--- src/rtl/signed_carry_select_adder.sv ---
// rtl/signed_carry_select_adder.sv - registered signed carry-select adder with overflow flag
//
// Purpose: computes (A + B + Cin) mod 2^WIDTH using a carry-select structure
// built from BLOCK-bit ripple-carry slices. It also flags signed
// two's-complement overflow. Both results are registered, giving one cycle of
// latency and one addition per cycle.
//
// Ports:
//   clk      - system clock, rising edge
//   rst_n    - synchronous active-low reset, clears sum_out and overflow
//   A, B     - WIDTH-bit signed operands
//   Cin      - carry into bit 0 (drive B = ~operand, Cin = 1 for subtract)
//   sum_out  - registered (A + B + Cin) mod 2^WIDTH
//   overflow - registered signed-overflow flag for the same addition
module signed_carry_select_adder #(
  parameter int WIDTH = 8,
  parameter int BLOCK = 4
) (
  input  logic             clk,
  input  logic             rst_n,
  input  logic [WIDTH-1:0] A,
  input  logic [WIDTH-1:0] B,
  input  logic             Cin,
  output logic [WIDTH-1:0] sum_out,
  output logic             overflow
);

  localparam int NBLK = WIDTH / BLOCK;

  if ((WIDTH % BLOCK) != 0 || WIDTH < BLOCK) begin : g_bad_width
    $error("WIDTH must be a non-zero multiple of BLOCK");
  end

  // Ripple-carry slice made of full adders.
  // Result packing: {carry into slice MSB, carry out, sum[BLOCK-1:0]}.
  function automatic logic [BLOCK+1:0] rca(input logic [BLOCK-1:0] a,
                                           input logic [BLOCK-1:0] b,
                                           input logic             ci);
    logic             c;
    logic             cm;
    logic [BLOCK-1:0] s;
    c  = ci;
    cm = ci;
    s  = '0;
    for (int i = 0; i < BLOCK; i++) begin
      if (i == BLOCK - 1) cm = c;
      s[i] = a[i] ^ b[i] ^ c;
      c    = (a[i] & b[i]) | (c & (a[i] ^ b[i]));
    end
    return {cm, c, s};
  endfunction

  logic [WIDTH-1:0] sum_c;
  logic             carry_c;   // selected carry out of the block processed so far
  logic             cmsb_c;    // selected carry into the overall MSB
  logic [BLOCK+1:0] spec0;     // speculative slice result, carry-in 0
  logic [BLOCK+1:0] spec1;     // speculative slice result, carry-in 1
  logic [BLOCK+1:0] chosen;

  // Block 0 ripples directly from Cin. Each higher block computes both
  // speculative results, and the previous block's selected carry picks one.
  // After the loop, cmsb_c holds the MSB block's internal carry.
  always_comb begin
    sum_c   = '0;
    carry_c = Cin;
    cmsb_c  = Cin;
    spec0   = '0;
    spec1   = '0;
    chosen  = '0;
    for (int k = 0; k < NBLK; k++) begin
      if (k == 0) begin
        chosen = rca(A[0 +: BLOCK], B[0 +: BLOCK], Cin);
      end else begin
        spec0  = rca(A[k*BLOCK +: BLOCK], B[k*BLOCK +: BLOCK], 1'b0);
        spec1  = rca(A[k*BLOCK +: BLOCK], B[k*BLOCK +: BLOCK], 1'b1);
        chosen = carry_c ? spec1 : spec0;
      end
      sum_c[k*BLOCK +: BLOCK] = chosen[BLOCK-1:0];
      carry_c                 = chosen[BLOCK];
      cmsb_c                  = chosen[BLOCK+1];
    end
  end

  always_ff @(posedge clk) begin
    if (!rst_n) begin
      sum_out  <= '0;
      overflow <= 1'b0;
    end else begin
      sum_out  <= sum_c;
      overflow <= cmsb_c ^ carry_c;
    end
  end

endmodule

--- config.mk ---
export PLATFORM = asap7
export DESIGN_NAME = signed_carry_select_adder
export DESIGN_NICKNAME = d
export VERILOG_FILES = /design/src/rtl/signed_carry_select_adder.sv
export SDC_FILE = /design/constraint.sdc
export NUM_CORES = 1
export LEC_CHECK = 0
export ABC_AREA = 1
export BUFFER_PORTS_ARGS = -buffer_cell BUFx2_ASAP7_75t_R
export CELL_PAD_IN_SITES_DETAIL_PLACEMENT = 2
export CELL_PAD_IN_SITES_GLOBAL_PLACEMENT = 2
export CORE_ASPECT_RATIO = 0.75
export CORE_UTILIZATION = 25
export CORNER = TC
export CTS_CLUSTER_DIAMETER = 50
export DETAILED_ROUTE_END_ITERATION = 10
export GPL_TIMING_DRIVEN = 0
export PLACE_DENSITY_LB_ADDON = 0.08
export REMOVE_ABC_BUFFERS = 1
export SETUP_SLACK_MARGIN = 15.0
export SYNTH_ARGS = -nofsm -noshare
export SYNTH_HDL_FRONTEND = slang
export SYNTH_SLANG_ARGS = --single-unit
--- constraint.sdc ---
# times in ps, capacitances in fF
create_clock -name clk -period 364 [get_ports clk]
set_clock_uncertainty 10 [all_clocks]
set_input_delay 54.6 -clock clk [delete_from_list [all_inputs] [get_ports clk]]
set_output_delay 54.6 -clock clk [all_outputs]
set_load 1 [all_outputs]
==> results.txt, run 1 <==
----------------------------------------------------
[Final layout]
  Fraction of layout cells with a size suffix above 1 ... between 50% and 60%
  Number of nets at the end of the flow ... around 130
  Growth of design area from synthesis to finish ... 48.40%
  Number of antenna cells inserted ... 0

[STA]
  Portion of the clock cycle consumed by the worst path in the final layout ... a little over 90%
  Final hold violation count ... 0
  Slew @ Worst Pin ... between 60 and 70 ps
  Post-layout min period ... 337.1 ps
  Setup violations, final ... 0
  Fmax ... between 2000 and 3000 MHz
  Max-slew violation count ... 0
  Worst-case headroom to the max-slew limit ... around four fifths
  Unrepaired setup endpoints after global routing ... yes
  Final setup TNS ... 0 ps

[Pwr]
  Clock network power share ... between 20% and 30%
  Worst IR drop on VDD ... 1.014 mV
  Power density cells ... around 7300 mW/mm^2
  Net switching power figure ... 25.86 uW
  Reg power frac ... approximately two fifths
  Leakage power of the design ... between 0.008 and 0.009 uW
  Net Sw Frac ... between 20% and 30%
  Power share of the combinational group ... between 30% and 40%
  Internal Power ... just over 60 uW
  Total Power Consumption ... roughly 88 uW

[Worst hold path]
  Startpoint of the worst hold path ... rst_n
  Worst hold path class ... input pin to flip-flop
  WHS Path Cells ... 3
  Worst-case hold path end point ... sum_out[7]

[Logic synthesis]
  Synth Cell Area ... ~8 sq um
  Asr flop ratio synth ... 0%
  Prevailing post-synth register cell ... DFFHQNx1_ASAP7_75t_R
  Sequential element share of the synthesized area ... 32.03%
  Warnings, synthesis ... 1
  Post-synthesis average cell area ... 0.1223 sq um
  Main combinational cell family by area after synthesis ... simple AND/OR/NAND/NOR gates
  Dominant cells by area after synthesis ... DFFHQNx1_ASAP7_75t_R 32%, INVx1_ASAP7_75t_R 10%, FAx1_ASAP7_75t_R 10%
  Number of distinct library cells after synthesis ... 15
  Most frequently used cell type in the post-synthesis netlist ... INVx1_ASAP7_75t_R
  Synthesized instance count ... 67
  Cell type with the largest total area after synthesis ... DFFHQNx1_ASAP7_75t_R
  Yosys top cell area share ... about a third
  Share of synthesized cell area in full adder, half adder and majority cells ... under 10%
  Xor and xnor area share after synthesis ... 5.872%
  Compound-cell area share of the yosys netlist ... 13.52%
  Most common library cells after synthesis ... 19 x INVx1_ASAP7_75t_R, 9 x DFFHQNx1_ASAP7_75t_R, 7 x NOR2x1_ASAP7_75t_R
  Total of flip-flops plus latches after synthesis ... 9
  Synthesized-area fraction occupied by and/or/nand/nor cells ... 28.47%

[CTS]
  Cts hold-fix bufs ... 0
  Deepest clock path buffer count ... 2
  Register clock-pin slew on the reported worst setup and hold paths ... around 16 ps
  CTS Buf Count ... 3
  Number of sinks handled by clock tree synthesis ... 9
  Number of H-tree levels ... 1
  Cell at the root of the clock tree ... BUFx2_ASAP7_75t_R
  TritonCTS clock tree ... built

[Routing]
  Vias per inst ... approximately 4.1
  Detailed Routing Iterations Pass 1 ... 2
  Drt total wl ... 144 microns
  Per-cell routed wire length ... approximately 1.0 microns
  Number of vias after detailed routing ... about 560
  Iteration-0 DRC count of the detailed router ... 7
  Antenna violation net count after detailed routing ... 0
  Final routed DRC violation total ... 0

[Die]
  Die extent in y ... approximately 7 microns
  Area of the core region ... between 30 and 40 sq um
  Num ports ... 28
  Initial core utilization ... between 20 and 30%
  Die X-Extent ... roughly 8.6 microns
  Total die area ... around 60 sq um
  Cell row count ... 18

[Setup path]
  Largest fanout on the critical path ... 4
  Kind of critical path ... input pin to flip-flop
  Crit. End Element ... flip-flop
  Type of element launching the critical path ... input pin
  Endpoint required time on the critical path ... between 300 and 400 ps
  Endpoint arrival time on the critical path ... between 300 and 400 ps

[Placement]
  DP HPWL ... between 100 and 150 microns
  RD Place Congestion ... around 0.46
  Number of buffers added on ports ... 27

[GRT]
  Total global-route track usage ... ~3.3%
  Via count of the first global-routing pass ... 654
  Aggregate global routing overflow ... 0
  Global-route wire length before repair ... about 260 microns
  Maximum number of pins on one net before global-route repair ... 7

[Run]
  Max-cap check violation count ... 0

[Run status]
  Result of the run ... finished, final reports clean

----------------------------------------------------
## per-stage QoR
stage,cells,instance area [sq um],hold WS (ps),setup slack [ps],util [%]
floorplan,67,8.194,46.40,1.427,-
global placement,130,11.21,71.63,-37.79,35.31
global route,138,12.16,28.52,8.763,38.29
detailed placement,130,11.21,71.87,-40.24,35.31
CTS,135,11.59,29.33,18.36,36.50
finish,138,12.16,29.60,26.91,38.29
## flip-flops by register name, summed over array words and instances, names as in the netlist
| signal | cells |
|---|---|
| overflow | 1 |
| sum_out | 8 |
## cells by family after synthesis
kind of cell               after synthesis
buffers and inverters                   19
and+or+nand+nor                         22
adders and majority gates                4
DFF                                      9
xor gates and xnor gates                 3
AOI/OAI and AO/OA                       10
## layer usage
layer,up-vias,wire length [microns],track usage [%]
M7,-,0,0
M6,0,0,0
M5,0,18,3.501
M4,18,8,0.4723
M3,30,58,5.627
M2,258,58,7.108
M1,255,-,-
## how the worst max path moves through the flow
stage,start,end,slack [ps],depth (start not counted)
finish,Cin,sum_out[7],27,15
global route,Cin,sum_out[7],9,15
CTS,B[0],sum_out[7],18,15
detailed placement,B[0],sum_out[7],-40,14
global placement,B[0],sum_out[7],-38,14
floorplan,B[0],overflow,1,13
## worst max-delay path, stage by stage
cell	delay, ps
BUFx12f_ASAP7_75t_R	13
FAx1_ASAP7_75t_R	21
INVx1_ASAP7_75t_R	18
FAx1_ASAP7_75t_R	25
INVx1_ASAP7_75t_R	19
FAx1_ASAP7_75t_R	26
INVx1_ASAP7_75t_R	18
FAx1_ASAP7_75t_R	23
BUFx3_ASAP7_75t_R	27
OA21x2_ASAP7_75t_R	26
NAND2x2_ASAP7_75t_R	10
NAND2x2_ASAP7_75t_R	13
AOI21x1_ASAP7_75t_R	18
AND2x2_ASAP7_75t_R	29
NOR2x2_ASAP7_75t_R	10
## power groups by stage
| stage | Sequential, uW | Clock (uW) | Combinational (uW) |
|---|---|---|---|
| floorplan | 35.7 | 0 | 19.8 |
| global route | 34.9 | 21.8 | 35.2 |
| global placement | 35.7 | 0 | 30.2 |
| finish | 34.8 | 20.3 | 33.1 |
| detailed placement | 35.8 | 0 | 30.4 |
| CTS | 34.9 | 20.6 | 31.0 |
## repair_timing
item	in CTS	in global routing
pin swaps	1	9
endpoints found under the setup margin	2	2
setup buffers	1	3
gates resized for setup	0	9
## layout by cell type (no fill, tap or decap), types with 3 or more instances in the layout
| master | netlist | final |
|---|---|---|
| BUFx2_ASAP7_75t_R | 0 | 28 |
| INVx1_ASAP7_75t_R | 19 | 19 |
| DFFHQNx1_ASAP7_75t_R | 9 | 9 |
| NOR2x1_ASAP7_75t_R | 7 | 7 |
| NAND2x2_ASAP7_75t_R | 4 | 4 |
| OA21x2_ASAP7_75t_R | 4 | 4 |
| FAx1_ASAP7_75t_R | 4 | 4 |
| BUFx3_ASAP7_75t_R | 0 | 4 |
| AOI21x1_ASAP7_75t_R | 3 | 3 |
| NOR2x2_ASAP7_75t_R | 3 | 3 |
| NAND2x1_ASAP7_75t_R | 3 | 3 |
| AND2x2_ASAP7_75t_R | 3 | 3 |
| OAI21x1_ASAP7_75t_R | 3 | 3 |
## layout make-up
type                       instances  area, sq um
tap                               36        1.050
multi-input combinational         39        4.739
clock buffer                       4       0.2916
inverter                          19       0.8311
sequential                         9        2.624
fill                             213        19.60
timing repair buffer              31        2.624
Power figures use the tool's default switching activity.
==> inputs of run 2 (changes only) <==
--- a/config.mk
+++ b/config.mk
@@ -15,7 +15,7 @@
 export CTS_CLUSTER_DIAMETER = 50
 export DETAILED_ROUTE_END_ITERATION = 10
 export GPL_TIMING_DRIVEN = 0
-export PLACE_DENSITY_LB_ADDON = 0.08
+export PLACE_DENSITY = 0.77
 export REMOVE_ABC_BUFFERS = 1
 export SETUP_SLACK_MARGIN = 15.0
 export SYNTH_ARGS = -nofsm -noshare
==> run 2 against run 1 <==
Net effect: critical path depth is 1 lower; power is 0.74% lower; worst setup slack better by 2.0 ps; sequential cell count stayed put; first-iteration DRC count is 14% lower; critical path type unchanged; sequential share of layout area is 0.21 points higher; non-clock buffer count is 1 lower; core utilization is 0.37 points lower; maximum frequency is 0.60% higher; die area stayed put; highest routed layer unchanged; sequential power hardly changed; largest cell class unchanged; cell count is 0.72% lower; critical endpoint unchanged.
==> results.txt, run 2 (synthesis gave the netlist of run 1 again) <==
----------------------------------------------------
[Pwr]
  Net Sw Frac ... 29.32% (about the same)
  Power density cells ... 7270 mW/mm^2 (+0.22%)
  Reg power frac ... 39.8% (+0.3 points)
  Net switching power figure ... 25.67 uW (-0.73%)
  Clock network power share ... 23.2% (+0.2 points)
  Leakage power of the design ... 0.008717 uW (-1.5%)
  Total Power Consumption ... 87.55 uW (-0.74%)
  Internal Power ... 61.87 uW (-0.75%)
  Worst IR drop on VDD ... 0.8692 mV (-14%)
  Power share of the combinational group ... 37.0% (-0.5 points)

[CTS]
  Number of H-tree levels ... 1 (unchanged)
  Number of sinks handled by clock tree synthesis ... 9 (unchanged)
  Deepest clock path buffer count ... 2 (unchanged)
  Register clock-pin slew on the reported worst setup and hold paths ... 16 ps (about the same)
  Cell at the root of the clock tree ... BUFx2_ASAP7_75t_R
  CTS Buf Count ... 3 (unchanged)
  TritonCTS clock tree ... built
  Cts hold-fix bufs ... 0 (unchanged)

[Routing]
  Iteration-0 DRC count of the detailed router ... 6 (-1)
  Per-cell routed wire length ... 1.044 microns (about the same)
  Detailed Routing Iterations Pass 1 ... 2 (unchanged)
  Vias per inst ... 4.307 (+5.9%)
  Number of vias after detailed routing ... 590 (+5.2%)
  Drt total wl ... 143 microns (-0.69%)
  Final routed DRC violation total ... 0 (unchanged)
  Antenna violation net count after detailed routing ... 0 (unchanged)

[Final layout]
  Max FFs per register ... 8 (unchanged)
  Fraction of layout cells with a size suffix above 1 ... 50.50% (-0.49 points)
  Reg with most FFs ... sum_out
  Number of antenna cells inserted ... 0 (unchanged)
  Most common cell after layout, fill and taps aside ... BUFx2_ASAP7_75t_R
  Commonest non-fill, non-tap cells in the layout ... 28 x BUFx2_ASAP7_75t_R, 19 x INVx1_ASAP7_75t_R, 9 x DFFHQNx1_ASAP7_75t_R, 7 x NOR2x1_ASAP7_75t_R
  Registers with the highest flip-flop counts ... sum_out (8), overflow (1)
  Post-route cell area ... 12.04 sq um (-0.96%)
  Growth of design area from synthesis to finish ... 46.97%
  Number of nets at the end of the flow ... 125 (-0.79%)
  Layout Cells excl Fill ... 137 (-0.72%)

[Setup path]
  Cells along the critical path ... BUFx3 > FAx1 > INVx1 > FAx1 > INVx1 > FAx1 > INVx1 > FAx1 > OA21x2 > NAND2x2 > NAND2x2 > AOI21x1 > AND2x2 > NOR2x2
  Type of element launching the critical path ... input pin
  Crit path launch ... B[0]
  Endpoint arrival time on the critical path ... 350 ps (-2 ps)
  Cell repeated most along the worst path ... FAx1_ASAP7_75t_R
  Top delay family on crit path ... adder cells
  Endpoint required time on the critical path ... 379 ps (about the same)
  Buf+Inv Stages, Crit Path ... 4 (-1)
  Kind of critical path ... input pin to flip-flop
  Cell type of the slowest stage on the worst timing path ... FAx1_ASAP7_75t_R
  Crit. End Element ... flip-flop
  Largest fanout on the critical path ... 4 (unchanged)
  Slowest stage delay, CP ... 39 ps (+10 ps)

[STA]
  Final hold violation count ... 0 (unchanged)
  Unrepaired setup endpoints after global routing ... yes
  Slew @ Worst Pin ... 66.01 ps (-0.4455 ps)
  Fmax ... 2984 MHz (+0.60%)
  Portion of the clock cycle consumed by the worst path in the final layout ... 92.05% (-0.56 points)
  Post-layout min period ... 335.1 ps (-2.025 ps)
  Worst-case hold slack ... 29.39 ps (-0.2118 ps)
  Worst-case headroom to the max-slew limit ... 79.37% (+0.14 points)
  Setup violations, final ... 0 (unchanged)
  Setup slack of the critical path after layout ... 28.93 ps (+2.025 ps)
  Max-slew violation count ... 0 (unchanged)

[GRT]
  Maximum number of pins on one net before global-route repair ... 7 (unchanged)
  Aggregate global routing overflow ... 0 (unchanged)
  Via count of the first global-routing pass ... 671 (+2.6%)
  Global-route wire length before repair ... 256 microns (+0.39%)
  Total global-route track usage ... 3.344% (+0.012 points)

[Run]
  Max-cap check violation count ... 0 (unchanged)

[Run status]
  Result of the run ... finished, final reports clean

[Placement]
  Number of buffers added on ports ... 27 (unchanged)
  DP HPWL ... 134.6 microns (+1.7%)
  Placed cells ... 130 (unchanged)
  DP Worst Slack ... -40.58 ps (-0.3404 ps)
  Standard cell area after detailed placement ... 11.21 sq um (unchanged)
  RD Place Congestion ... 0.4776 (+4.6%)

[Die]
  Die extent in y ... 6.958 microns (unchanged)
  Area of the core region ... 31.76 sq um (unchanged)
  Die X-Extent ... 8.610 microns (unchanged)
  Total die area ... 59.91 sq um (unchanged)
  Num ports ... 28 (unchanged)
  Initial core utilization ... 25.80% (unchanged)
  Cell row count ... 18 (unchanged)

[Worst hold path]
  Worst hold path class ... input pin to flip-flop
  Startpoint of the worst hold path ... rst_n

----------------------------------------------------
[run 2: final cells by class]
class | count | area [sq um]
Fill cell | 215 | 19.71
Multi-Input combinational cell | 39 | 4.739
Sequential cell | 9 | 2.624
Timing Repair Buffer | 30 | 2.508
Tap cell | 36 | 1.050
Inverter | 19 | 0.8311
Clock buffer | 4 | 0.2916
[run 2: final timing paths]
path                     end  cells after the start  slack, ps
hold / removal    sum_out[7]                      3         29
setup / recovery  sum_out[7]                     14         29
[run 2: power groups by stage]
stage / Clock [uW] / Combinational [uW] / Sequential [uW]
2_1_floorplan: 0 / 19.8 / 35.7
3_3_place_gp: 0 / 30.0 / 35.7
3_5_place_dp: 0 / 30.4 / 35.8
4_1_cts: 20.7 / 31.0 / 34.9
5_1_grt: 21.4 / 34.4 / 35.0
6_report: 20.3 / 32.4 / 34.8
[run 2: stage by stage]
| stage | utilization, % | setup TNS, ps |
|---|---|---|
| detailed placement | 35.31 | -95.38 |
| floorplan | - | 0 |
| CTS | 36.50 | 0 |
| global placement | 35.31 | -74.51 |
| global route | 37.92 | 0 |
| finish | 37.92 | 0 |
[run 2: timing repair]
action / CTS / global route
pin swaps: 1 / 8
setup buffers: 1 / 2
gates cloned: 0 / 0
setup endpoints to repair: 2 / 2
resized for setup: 0 / 8
[run 2: layer usage]
metal	up-vias	track usage (%)	wire, microns
M1	253	-	-
M7	-	0	0
M4	19	0.7422	7
M3	30	6.377	64
M6	0	0	0
M2	288	6.084	54
M5	0	3.501	16
